[config.mk]
export PLATFORM = ihp-sg13g2
export DESIGN_NAME = fetch_queue
export DESIGN_NICKNAME = d
export VERILOG_FILES = /design/src/rtl/fetch_queue.sv
export SDC_FILE = /design/constraint.sdc
export NUM_CORES = 1
export LEC_CHECK = 0
export ABC_AREA = 1
export BUFFER_PORTS_ARGS = -buffer_cell sg13g2_buf_4
export CAP_MARGIN = 25
export CORE_MARGIN = 20
export CORE_UTILIZATION = 40
export CTS_CLUSTER_SIZE = 4
export DETAILED_ROUTE_END_ITERATION = 10
export PLACE_DENSITY = 0.55
export SLEW_MARGIN = 40
export SYNTH_ARGS = -nofsm -noshare
export SYNTH_HDL_FRONTEND = slang
export SYNTH_SLANG_ARGS = --single-unit
[constraint.sdc]
create_clock -name clk -period 1.7 [get_ports clk]
set_input_delay 0 -clock clk [delete_from_list [all_inputs] [get_ports clk]]
set_output_delay 0 -clock clk [all_outputs]
set_load 0.03 [all_outputs]
[src/rtl/fetch_queue.sv]
`default_nettype none
// ============================================================================
// Module   : fetch_queue
// Brief    : Circular FIFO between fetch and decode, with single-cycle flush
//            and registered overflow/underflow pulses.
// Revision : 1.0 - initial release
// ============================================================================
module fetch_queue #(
    parameter int DEPTH      = 8,
    parameter int DATA_WIDTH = 64
) (
    input  logic                     clk,
    input  logic                     rst,
    input  logic                     flush,
    input  logic                     enqueue,
    input  logic [DATA_WIDTH-1:0]    wdata,
    input  logic                     dequeue,
    output logic [DATA_WIDTH-1:0]    rdata,
    output logic                     is_full,
    output logic                     is_empty,
    output logic [$clog2(DEPTH):0]   count,
    output logic                     overflow,
    output logic                     underflow
);

    localparam int c_AW = $clog2(DEPTH);

    logic [DATA_WIDTH-1:0] r_mem [DEPTH];
    logic [c_AW:0]         r_head;
    logic [c_AW:0]         r_tail;
    logic                  r_overflow;
    logic                  r_underflow;

    logic                  w_empty;
    logic                  w_full;
    logic                  w_deq_ok;
    logic                  w_enq_ok;

    // Pointers carry an extra wrap bit so full and empty are distinguishable.
    assign w_empty  = (r_head == r_tail);
    assign w_full   = (r_head[c_AW-1:0] == r_tail[c_AW-1:0]) &&
                      (r_head[c_AW] != r_tail[c_AW]);

    // A dequeue on a full queue frees the slot the same-cycle enqueue reuses.
    assign w_deq_ok = dequeue & ~w_empty;
    assign w_enq_ok = enqueue & (~w_full | w_deq_ok);

    assign rdata     = r_mem[r_head[c_AW-1:0]];
    assign is_empty  = w_empty;
    assign is_full   = w_full;
    assign count     = r_tail - r_head;
    assign overflow  = r_overflow;
    assign underflow = r_underflow;

    always_ff @(posedge clk) begin
        if (rst || flush) begin
            r_head      <= '0;
            r_tail      <= '0;
            r_overflow  <= 1'b0;
            r_underflow <= 1'b0;
        end else begin
            if (w_deq_ok) begin
                r_head <= r_head + 1'b1;
            end
            if (w_enq_ok) begin
                r_tail <= r_tail + 1'b1;
            end
            r_overflow  <= enqueue & ~w_enq_ok;
            r_underflow <= dequeue & w_empty;
        end
    end

    // Storage is deliberately not reset; contents are only observed when valid.
    always_ff @(posedge clk) begin
        if (!rst && !flush && w_enq_ok) begin
            r_mem[r_tail[c_AW-1:0]] <= wdata;
        end
    end

endmodule
`default_nettype wire

* Word-level counts from Yosys, hierarchy flattened
Memories as Yosys holds them, arrays and structs flattened. A register that Yosys moved wholly into a read port is not among the register bits. Index checks and enable logic that the tools add are counted.
Cells by class: reduce and logical (&&, ||, !) cells 6, add/sub/neg operators 3, equal/unequal tests 3, bitwise operators 8, muxes and demuxes 4
Operators with widths (count):
- adder 4 x 1 -> 4 bit, second input constant | 2
- two-way mux 3 bit | 2
- bitwise AND 1 bit | 4
- equality test 4 bit | 1
- subtractor 4 bit | 1
- equality test 3 bit | 1
- logical AND 1 bit | 3
- inverter 1 bit | 3
- zero test 1 bit | 2
- two-way mux 1 bit | 2
- logical OR 1 bit | 1
- inequality test 1 bit | 1
- bitwise OR 1 bit | 1
Word-level totals: memories kept 1, word-level logic and storage cells 29, bits in writable memories 512, input bits 69, output and inout port bits 72, register bits 10
Memory list:
- r_mem | words 8, bits a word 64, read ports 1, clocked after Yosys merged registers in 1, write ports 1, RTL line 28 | logic [DATA_WIDTH-1:0] r_mem [DEPTH];

* Logic depth before layout (Yosys ltp)
Gate-level depths: netlist (run 1).
word-level depth 8, mapped depth 12

* Worst setup path before layout (run 1)
No wires, ideal clock.
kind register -> register, from reg r_tail[1], to mem r_mem[3][10], required time 1573 ps, path slack 426 ps, buffers on the path 4, setup time 127 ps, cell stages (with the launch flop) 12, data arrival time 1147 ps, clock period less this slack 1274 ps, path through dfrbpq_1 -> buf_16 -> xnor2_1 -> nand3_1 -> nor3_2 -> nor2_2 -> nand3b_1 -> buf_4 -> buf_16 -> buf_16 -> nand2_2 -> o21ai_1
On the way: cells in the longest elaborated chain, start to end 8, elaborated cells on any way between the ends 11, classes of those cells eq/ne: 2; mux: 2; bitwise: 5; reduce/logical: 2
Ends and longest elaborated chain:
- start, declared | RTL line 30 | logic [c_AW:0] r_tail;
- start signal, assigned | RTL line 66 | r_tail <= r_tail + 1'b1;
- equality test 4 bit / equality test 3 bit (equally long branches) | RTL line 40, 41
- inverter 1 bit / logical AND 1 bit (equally long branches) | RTL line 45, 41
- bitwise AND 1 bit / inverter 1 bit (equally long branches) | RTL line 45, 46
- bitwise OR 1 bit | RTL line 46 | assign w_enq_ok = enqueue & (~w_full | w_deq_ok);
- bitwise AND 1 bit | RTL line 46
- logical AND 1 bit | RTL line 75 | if (!rst && !flush && w_enq_ok) begin
- two-way mux 1 bit | RTL line 75
- two-way mux 1 bit (implied by the code) | RTL line 76 | r_mem[r_tail[c_AW-1:0]] <= wdata;
- end, declared | RTL line 28
Several ways; a longest one is shown, not always the timed one.

* Worst setup path after layout (run 1)
from reg r_head[2], to mem r_mem[2][4]
On the way: cells in the longest elaborated chain, start to end 8, elaborated cells on any way between the ends 11, classes of those cells eq/ne: 2; mux: 2; bitwise: 5; reduce/logical: 2
Ends and longest elaborated chain:
- start, declared | RTL line 29 | logic [c_AW:0] r_head;
- start signal, assigned | RTL line 63 | r_head <= r_head + 1'b1;
- equality test 4 bit / equality test 3 bit (equally long branches) | RTL line 40, 41
- inverter 1 bit / logical AND 1 bit (equally long branches) | RTL line 45, 41
- bitwise AND 1 bit / inverter 1 bit (equally long branches) | RTL line 45, 46
- bitwise OR 1 bit * | RTL line 46
- bitwise AND 1 bit * | RTL line 46
- logical AND 1 bit * | RTL line 75
- two-way mux 1 bit * | RTL line 75
- two-way mux 1 bit (implied by the code) * | RTL line 76
Every way passes the cells marked *; elsewhere a longest branch is shown, timed or not.

==> flow_metrics.py, run 1 <==
metrics = {
    "routing": {
        "drc_errors": 0,
        "vias": 21700,
        "wire_per_inst_um": 25.6,
        "drt-pass1-iter-count": 5,
        "wl_um": 102000,
        "avgViaCountPerCell": 5.45,
        "ant_nets": 0,
        "dr.first_iter.drc_count": 901,
    },
    "floorplan": {
        "pin_count": 141,
        "start_util_pct": 40.5,
        "rows": 91,
        "dieHeight_um": 388,
        "die-width_um": 388,
        "core_area_mm2": 0.119,
        "taps": 0,
        "fp.dieArea_mm2": 0.150,
    },
    "cts": {
        "cts_buffer_depth": 4,
        "clk_transition_reported_paths_ps": 20,
        "cts_tree": "done",
        "numCtsBuffers": 181,
        "clock_latency_ps": 400,
        "ctsRootBufferMaster": "buf_16",
        "cts_max_level": 5,
        "cts_sinks": 525,
    },
    "synth": {
        "post_synth_instance_area_mm2": 0.0483,
        "synth_comb_area_leader": "compound AO/OA/AOI/OAI gates",
        "synth_area_leaders": "dfrbpq_1 (53%), o21ai_1 (14%), nand2_1 (7.0%), nand2_2 (4.3%), buf_8 (3.2%)",
        "netlist_instances": 2887,
        "synth_simple_gate_area_share_pct": 16.4,
        "synth_top_area_share_pct": 53.2,
        "synth.area.mux_share_pct": 2.40,
        "synth_compound_area_share_pct": 16.9,
        "synth_top_cell_by_area": "dfrbpq_1",
        "synth_cell_types": 23,
        "synth.avg_cell_area_um2": 16.7,
        "ys_ff_latch": 525,
        "seq_area_frac_synth_pct": 53.2,
        "synth-xor-area-share_pct": 0.270,
        "yosysWarnings": 1,
    },
    "place": {
        "dp_hpwl_um": 76400,
        "placed_cell_area_mm2": 0.0537,
        "place.gp.congestion": 0.499,
        "dp_cells": 3712,
        "port_buffers": 140,
    },
    "critical_path": {
        "reg2reg_setup_slack_ps": 110,
        "slowest_delay_ps": 230,
        "arrival_ps": 1860,
        "crit_path_end_kind": "register",
        "critPathRequiredTime_ps": 1970,
        "path_max_fanout": 8,
        "start_kind": "register",
        "crit_chain": "xnor2_1 > nand3_1 > nor3_2 > nor3_2 > nand3_1 > buf_2 > buf_1 > nand2_2 > nand2_1",
        "crit_type": "register to register",
        "cpMaxStageDelayCell": "dfrbpq_1",
    },
    "grt": {
        "grt_use_metal2_pct": 21.6,
        "grt_pass1_vias": 22900,
        "track_usage_pct": 8.84,
        "busiest_layer": "Metal2",
        "use_metal3_pct": 14.4,
        "grt_max_degree": 17,
        "antenna_found_initial": 0,
        "metal4_usage_pct": 0,
        "grt_pass1_wl_um": 158000,
        "overflow": 0,
    },
    "timing": {
        "tightestPinTransition_ps": 287,
        "rsz0062_at_grt": "true",
        "relSlewSlack_pct": 88.6,
        "hold_viol_final": 0,
        "setup_tns_ps": 0,
        "fin_crit_sh_pct": 93.6,
        "period_minus_slack_ps": 1590,
        "fin_skew_ps": 12.1,
        "drv_fanout": 1,
        "max_freq_ghz": 0.629,
        "setup_violations": 0,
        "slew_violations": 0,
    },
    "power": {
        "ir_worst_vdd_uv": 19400,
        "power_density_mw_per_mm2": 648,
        "leakagePower_nw": 3940,
        "total_power_w": 0.0416,
    },
    "final_layout": {
        "nets": 4042,
        "syn_to_final_growth_pct": 32.7,
        "num-fill-cells": 6598,
        "drive_above_1_share_pct": 18.4,
        "layout.cells.non_filler": 3977,
        "design_area_mm2": 0.0642,
        "num_antenna_cells": 0,
        "fin_util_pct": 53.8,
    },
    "job": {
        "drv_cap": 0,
    },
    "min_path": {
        "worstHoldPathType": "primary input to register",
    },
    "run_status": {
        "violations": "fanout limit",
        "status": "finished, violations left",
    },
}
final timing paths:
kind	start	endpoint	cells after the start
worst max-delay path	r_head[2]	r_mem[2][4]	9
worst min-delay path	wdata[16]	r_mem[6][16]	4
worst max register to register	r_head[2]	r_mem[2][4]	9
worst min register to register	r_mem[3][32]	r_mem[3][32]	2
Yosys cell counts:
| library cell | n |
|---|---|
| nor3_1 | 9 |
| tiehi | 1 |
| a21oi_1 | 131 |
| buf_4 | 20 |
| nor2b_1 | 3 |
| nand3_1 | 134 |
| mux2_1 | 64 |
| buf_2 | 4 |
| nand2_1 | 464 |
| buf_1 | 105 |
| nand3b_1 | 1 |
| nand2_2 | 193 |
| nor2_2 | 1 |
| nor2b_2 | 1 |
| nor2_1 | 144 |
| xnor2_1 | 7 |
| o21ai_1 | 770 |
| nor3_2 | 3 |
| buf_16 | 32 |
| inv_1 | 207 |
| xor2_1 | 2 |
| buf_8 | 66 |
| dfrbpq_1 | 525 |
cell families (layout without fill, tap and decap cells):
group | Yosys count | in the layout
AND/OR/NAND/NOR | 953 | 953
AO/OA/AOI/OAI | 901 | 901
flip-flops | 525 | 525
buffers and inverters | 434 | 1000
multiplexers | 64 | 64
XOR/XNOR | 9 | 9
other | 1 | 525
cell usage in the layout, fill, tap and decap left out, drive strengths merged:
cell	n
mux2	64
xor2	2
o21ai	770
tiehi	525
buf	721
dfrbpq	525
nand2	657
a21oi	131
nand3b	1
nor2b	4
xnor2	7
nor3	12
nand3	134
dlygate4sd3	70
nor2	145
inv	209
sequential cells by signal (all words and copies together), names as in the netlist, named ones only:
name and count:
r_mem 512, overflow 1, r_tail 4, r_head 4, underflow 1
per-stage QoR:
| stage | hold slack (ps) | setup WS [ps] |
|---|---|---|
| after global routing | 111 | -20.6 |
| after global placement | 184 | 108 |
| after floorplan | 101 | 426 |
| after detailed placement | 187 | 41.0 |
| final | 169 | 109 |
| after CTS | 96.8 | -17.2 |
layout make-up:
type,count,area [µm²],share of cell area (%)
Sequential cell,525,25700,40.1
Tie cell,525,3810,5.94
Clock inverter,2,12.7,0.0198
Inverter,207,1140,1.78
Timing Repair Buffer,606,7650,11.9
Multi-Input combinational cell,1927,17400,27.2
Clock buffer,185,8390,13.1
critical path, delay by kind of cell (launching register included):
family	cells	cell delay, ps
and+or+nand+nor	6	670
buffers and inverters	2	420
DFF	1	230
xor gates and xnor gates	1	150
what timing repair did:
action                                  CTS  global route
endpoints found under the setup margin   64           170
setup buffers                             2             7
pin swaps                                 6            15
hold endpoints to repair                525             0
hold buffers                             70             0
gates resized for setup                  97            70
per-layer routing:
metal	part of all wire, %	vias to the layer above	routed length (µm)
Metal5	0	-	0
Metal2	55	9741	55700
Metal4	1.5	0	1500
Metal1	-	11600	-
Metal3	44	295	44600
report_power, final:
group	switching [W]	internal, W	total, W
Sequential	0.000256	0.0177	0.0180
Combinational	0.00132	0.00104	0.00236
Clock	0.00547	0.0158	0.0212
Note: power is estimated with default switching activity, not from simulation.
==> run 2: changes to the inputs <==
--- a/config.mk
+++ b/config.mk
@@ -8,10 +8,12 @@
 export ABC_AREA = 1
 export BUFFER_PORTS_ARGS = -buffer_cell sg13g2_buf_4
 export CAP_MARGIN = 25
+export CORE_ASPECT_RATIO = 0.7
 export CORE_MARGIN = 20
 export CORE_UTILIZATION = 40
 export CTS_CLUSTER_SIZE = 4
 export DETAILED_ROUTE_END_ITERATION = 10
+export MAX_ROUTING_LAYER = Metal4
 export PLACE_DENSITY = 0.55
 export SLEW_MARGIN = 40
 export SYNTH_ARGS = -nofsm -noshare
==> constraint.sdc (replaced) <==
create_clock -name clk -period 1.6 [get_ports clk]
set_input_delay 0 -clock clk [delete_from_list [all_inputs] [get_ports clk]]
set_output_delay 0 -clock clk [all_outputs]
set_load 0.03 [all_outputs]
==> flow_metrics.py, run 2 (synthesis results as in run 1) <==
metrics = {
    "run_status": {
        "status": "finished, violations left",
        "violations": "fanout limit",
    },
    "min_path": {
        "hold_path.startpoint": "wdata[60]",
        "holdPathStages": 4,
        "holdPathEnd": "r_mem[6][60]",
        "worstHoldPathType": "primary input to register",
    },
    "floorplan": {
        "core_area_mm2": 0.119,
        "start_util_pct": 40.5,
        "rows": 76,
        "pin_count": 141,
        "fp.dieArea_mm2": 0.151,
        "dieHeight_um": 331,
        "taps": 0,
        "die-width_um": 456,
    },
    "critical_path": {
        "crit_type": "register to output port",
        "arrival_ps": 1550,
        "cp_top_family": "buffers and inverters",
        "worstPathBufferInverterCount": 6,
        "cpMaxStageDelayCell": "dfrbpq_2",
        "reg2reg_setup_slack_ps": 80,
        "slowest_delay_ps": 240,
        "start_kind": "register",
        "reg2reg_from": "r_head[0]",
        "crit_chain": "inv_4 > buf_16 > buf_2 > buf_16 > buf_8 > o21ai_1 > o21ai_1 > mux2_1 > buf_4",
        "r2r_cells": 12,
        "r2r-end": "r_mem[6][4]",
        "path_max_fanout": 8,
        "critPathRequiredTime_ps": 1600,
        "crit_path_end_kind": "output port",
    },
    "cts": {
        "cts_max_level": 5,
        "clock_latency_ps": 410,
        "clk_transition_reported_paths_ps": 20,
        "ctsRootBufferMaster": "buf_16",
        "cts_sinks": 525,
        "cts_tree": "done",
        "numCtsBuffers": 181,
        "cts_buffer_depth": 4,
    },
    "routing": {
        "wl_um": 103000,
        "wire_per_inst_um": 25.6,
        "routed-wl-metal3_um": 48600,
        "drc_errors": 0,
        "dr.first_iter.drc_count": 856,
        "dr.max_layer_used": "Metal4",
        "avgViaCountPerCell": 5.47,
        "ant_nets": 0,
        "vias": 22100,
        "drt-pass1-iter-count": 4,
        "dr_wl_metal4_um": 1550,
        "drt-metal2-wl_um": 53200,
    },
    "timing": {
        "relSlewSlack_pct": 89.8,
        "hold_ws_ps": 156,
        "setup_tns_ps": 0,
        "max_freq_ghz": 0.646,
        "fin_skew_ps": 27.8,
        "setup_violations": 0,
        "slew_violations": 0,
        "fin_ws_ps": 51.3,
        "fin_crit_sh_pct": 96.8,
        "drv_fanout": 1,
        "hold_viol_final": 0,
        "period_minus_slack_ps": 1550,
        "tightestPinTransition_ps": 257,
        "rsz0062_at_grt": "true",
    },
    "power": {
        "power_density_mw_per_mm2": 657,
        "ir_worst_vdd_uv": 18400,
        "leakagePower_nw": 3810,
    },
    "grt": {
        "grt_pass1_vias": 23400,
        "grt_max_degree": 17,
        "antenna_found_initial": 0,
        "overflow": 0,
        "track_usage_pct": 12.0,
        "grt_pass1_wl_um": 157000,
    },
    "final_layout": {
        "num-fill-cells": 6317,
        "syn_to_final_growth_pct": 40.2,
        "layout.cells.non_filler": 4041,
        "largest_reg_flops": 512,
        "layout_commonest_cell": "o21ai_1",
        "design_area_mm2": 0.0678,
        "num_antenna_cells": 0,
        "nets": 4106,
        "layout_common_cells": "o21ai_1 (770), tiehi (525), dfrbpq_1 (520)",
        "drive_above_1_share_pct": 22.5,
    },
    "job": {
        "drv_cap": 0,
    },
    "place": {
        "dp_cells": 3726,
        "port_buffers": 140,
        "dp_hpwl_um": 76400,
        "dp_slack_ps": -41.4,
        "place.gp.congestion": 0.615,
        "placed_cell_area_mm2": 0.0542,
    },
}
==> run 2: changes by cell type in the layout (fill, tap and decap cells not counted), moves of 4 or more <==
cell,delta
buf_1,-46
nand2_1,-19
a21oi_2,+37
a21oi_1,-37
dfrbpq_1,-4
buf_4,-38
buf_8,+101
mux2_2,+5
buf_2,+8
mux2_1,-5
dfrbpq_2,+4
nand2_2,+19
buf_16,+39
==> run 2: stage by stage <==
stage	total power [W]	util (%)
after floorplan	0.0206	-
final	0.0445	56.8
after detailed placement	0.0215	45.5
after global placement	0.0215	45.5
after CTS	0.0444	54.4
after global routing	0.0456	56.8
==> run 2: worst register-to-register path: cells and delay by family, from the launching register on <==
kind / cells / stage delay, ps
flops: 1 / 190
simple gates: 6 / 520
xor+xnor: 1 / 140
buf+inv: 5 / 530
==> run 2: how the worst max path moves through the flow <==
| stage | from | to | depth (start not counted) |
|---|---|---|---|
| finish | register | rdata[35] | 9 |
| global route | register | rdata[35] | 9 |
| CTS | register | rdata[45] | 10 |
| detailed placement | r_tail[2] | r_mem[5][13] | 7 |
| global placement | r_tail[2] | r_mem[6][45] | 7 |
| floorplan | r_tail[1] | r_mem[3][10] | 11 |
==> run 2: metal layers <==
metal / global-route usage, % / vias up
Metal1: - / 11800
Metal4: 0.0842 / 0
Metal2: 19.7 / 10100
Metal3: 15.4 / 258
Metal5: - / -
==> run 2: power breakdown <==
group          total (W)  switching (W)  internal (W)
clock network     0.0226        0.00587        0.0168
logic            0.00280        0.00147       0.00133
registers         0.0191       0.000277        0.0188
total             0.0445        0.00762        0.0369
==> run 2: area by class of cell <==
cell class              count  area (µm²)  area share [%]
clock buffers             185        8390            12.4
flip-flops and latches    525       25700            37.9
clock inverters             2        12.7          0.0187
inverters                 207        1140            1.68
repair buffers            670       11000            16.2
multi-input cells        1927       17700            26.1
tie cells                 525        3810            5.62
==> run 2: what timing repair did <==
action | CTS | global route
setup endpoints to repair | 106 | 430
setup buffers | 10 | 53
resized for setup | 188 | 330
hold buffers | 70 | 0
pin swaps | 27 | 63
endpoints found under the hold margin | 525 | 0
==> run 3: changes to the inputs <==
--- a/config.mk
+++ b/config.mk
@@ -8,13 +8,16 @@
 export ABC_AREA = 1
 export BUFFER_PORTS_ARGS = -buffer_cell sg13g2_buf_4
 export CAP_MARGIN = 25
+export CELL_PAD_IN_SITES_DETAIL_PLACEMENT = 0
+export CELL_PAD_IN_SITES_GLOBAL_PLACEMENT = 1
 export CORE_ASPECT_RATIO = 0.7
 export CORE_MARGIN = 20
 export CORE_UTILIZATION = 40
 export CTS_CLUSTER_SIZE = 4
 export DETAILED_ROUTE_END_ITERATION = 10
 export MAX_ROUTING_LAYER = Metal4
-export PLACE_DENSITY = 0.55
+export PLACE_DENSITY = 0.65
+export SETUP_SLACK_MARGIN = 0.5
 export SLEW_MARGIN = 40
 export SYNTH_ARGS = -nofsm -noshare
 export SYNTH_HDL_FRONTEND = slang
==> flow_metrics.py, run 3 (synthesis results as in run 1) <==
metrics = {
    "cts": {
        "clk_transition_reported_paths_ps": 20,
        "cts_max_level": 5,
        "numCtsBuffers": 181,
        "clock_latency_ps": 400,
        "ctsRootBufferMaster": "buf_16",
        "cts_sinks": 525,
        "cts_tree": "done",
        "cts_buffer_depth": 4,
    },
    "routing": {
        "drt-pass1-iter-count": 4,
        "wl_um": 110000,
        "ant_nets": 0,
        "drc_errors": 0,
        "avgViaCountPerCell": 5.42,
        "dr.first_iter.drc_count": 863,
        "vias": 22400,
        "wire_per_inst_um": 26.6,
    },
    "critical_path": {
        "critPathMostFrequentCell": "buf_1",
        "path_depth": 10,
        "start_kind": "register",
        "cpMaxStageDelayCell": "dfrbpq_2",
        "r2r_cells": 12,
        "slowest_delay_ps": 200,
        "cp_top_family": "buffers and inverters",
        "path_max_fanout": 4,
        "worstPathBufferInverterCount": 7,
        "critPathRequiredTime_ps": 1600,
        "arrival_ps": 1570,
        "crit_chain": "xnor2_1 > nand3_1 > buf_1 > buf_1 > buf_1 > buf_1 > buf_1 > buf_1 > nor2_2 > buf_8",
        "crit_path_end_kind": "output port",
        "crit_type": "register to output port",
    },
    "timing": {
        "drv_fanout": 1,
        "setup_violations": 0,
        "period_minus_slack_ps": 1570,
        "hold_ws_ps": 155,
        "tightestPinTransition_ps": 282,
        "fin_skew_ps": 18.3,
        "hold_viol_final": 0,
        "rsz0062_at_grt": "true",
        "max_freq_ghz": 0.636,
        "slew_violations": 0,
        "fin_ws_ps": 27.5,
        "relSlewSlack_pct": 88.8,
        "fin_crit_sh_pct": 98.3,
    },
    "run_status": {
        "status": "finished, violations left",
        "violations": "fanout limit",
    },
    "place": {
        "place.gp.congestion": 0.608,
        "placed_cell_area_mm2": 0.0548,
        "dp_cells": 3718,
        "port_buffers": 140,
        "dp_hpwl_um": 79800,
        "dp_slack_ps": -76.7,
    },
    "final_layout": {
        "design_area_mm2": 0.0750,
        "nets": 4194,
        "num-fill-cells": 5727,
        "layout_common_cells": "o21ai_1 (770), tiehi (525), dfrbpq_1 (517)",
        "layout.cells.non_filler": 4132,
        "drive_above_1_share_pct": 31.2,
        "syn_to_final_growth_pct": 55.2,
        "largest_reg_flops": 512,
        "layout_commonest_cell": "o21ai_1",
        "num_antenna_cells": 0,
    },
    "grt": {
        "grt_pass1_vias": 23900,
        "grt_pass1_wl_um": 166000,
        "overflow": 0,
        "antenna_found_initial": 0,
        "grt_max_degree": 17,
        "track_usage_pct": 12.8,
    },
    "floorplan": {
        "start_util_pct": 40.5,
        "fp.dieArea_mm2": 0.151,
        "dieHeight_um": 331,
        "pin_count": 141,
        "die-width_um": 456,
        "rows": 76,
        "core_area_mm2": 0.119,
        "taps": 0,
    },
    "power": {
        "ir_worst_vdd_uv": 32300,
        "total_power_w": 0.0448,
        "leakagePower_nw": 3560,
        "power_density_mw_per_mm2": 597,
    },
    "min_path": {
        "worstHoldPathType": "primary input to register",
        "holdPathStages": 4,
    },
    "job": {
        "drv_cap": 0,
    },
}
## run 3: cell type report
class	count	area, µm²	share of cell area [%]
clock buffer	188	8410	11.2
clock inverter	2	12.7	0.0169
inverter	207	1150	1.53
multi-input combinational	1927	18800	25.0
sequential	525	25700	34.3
tie	525	3810	5.08
timing repair buffer	758	17100	22.8
## run 3: worst reg2reg max path: stages (launching register included)
cell,delay (ps)
dfrbpq_2,200
xnor2_1,150
nand3_1,180
nor3_2,160
buf_2,120
nor2_2,40
nand3b_1,100
buf_8,140
buf_16,90
buf_16,70
buf_16,70
nand2_2,40
o21ai_1,50
## run 3: worst paths after layout
check / to / slack, ps / startpoint
hold reg to reg: r_mem[1][10] / 280 / r_mem[1][10]
hold / removal: r_mem[2][10] / 150 / wdata[10]
setup / recovery: is_full / 30 / r_head[0]
setup reg to reg: r_mem[3][11] / 40 / r_head[0]
## run 3: stage by stage
stage               TNS (ps)  utilization [%]
global route           -5150             62.9
floorplan                  0                -
CTS                        0             58.7
finish                     0             62.9
detailed placement     -1420             45.9
global placement       -1080             45.9
## run 3: what timing repair did
item	4_1_cts	5_1_grt
pin swaps	133	92
endpoints found under the hold margin	525	0
setup endpoints to repair	592	593
gates resized for setup	626	396
hold buffers	67	0
setup buffers	64	93
## run 3: where the power goes
part / switching, W / internal, W
clock network: 0.00583 / 0.0168
logic: 0.00153 / 0.00148
registers: 0.000340 / 0.0188
## run 3: metal layers
layer   up-vias  track usage (%)  wire [µm]
Metal5        -                -          0
Metal4        0            0.160       1740
Metal2    10200             21.1      56400
Metal1    12000                -          -
Metal3      288             16.2      51900
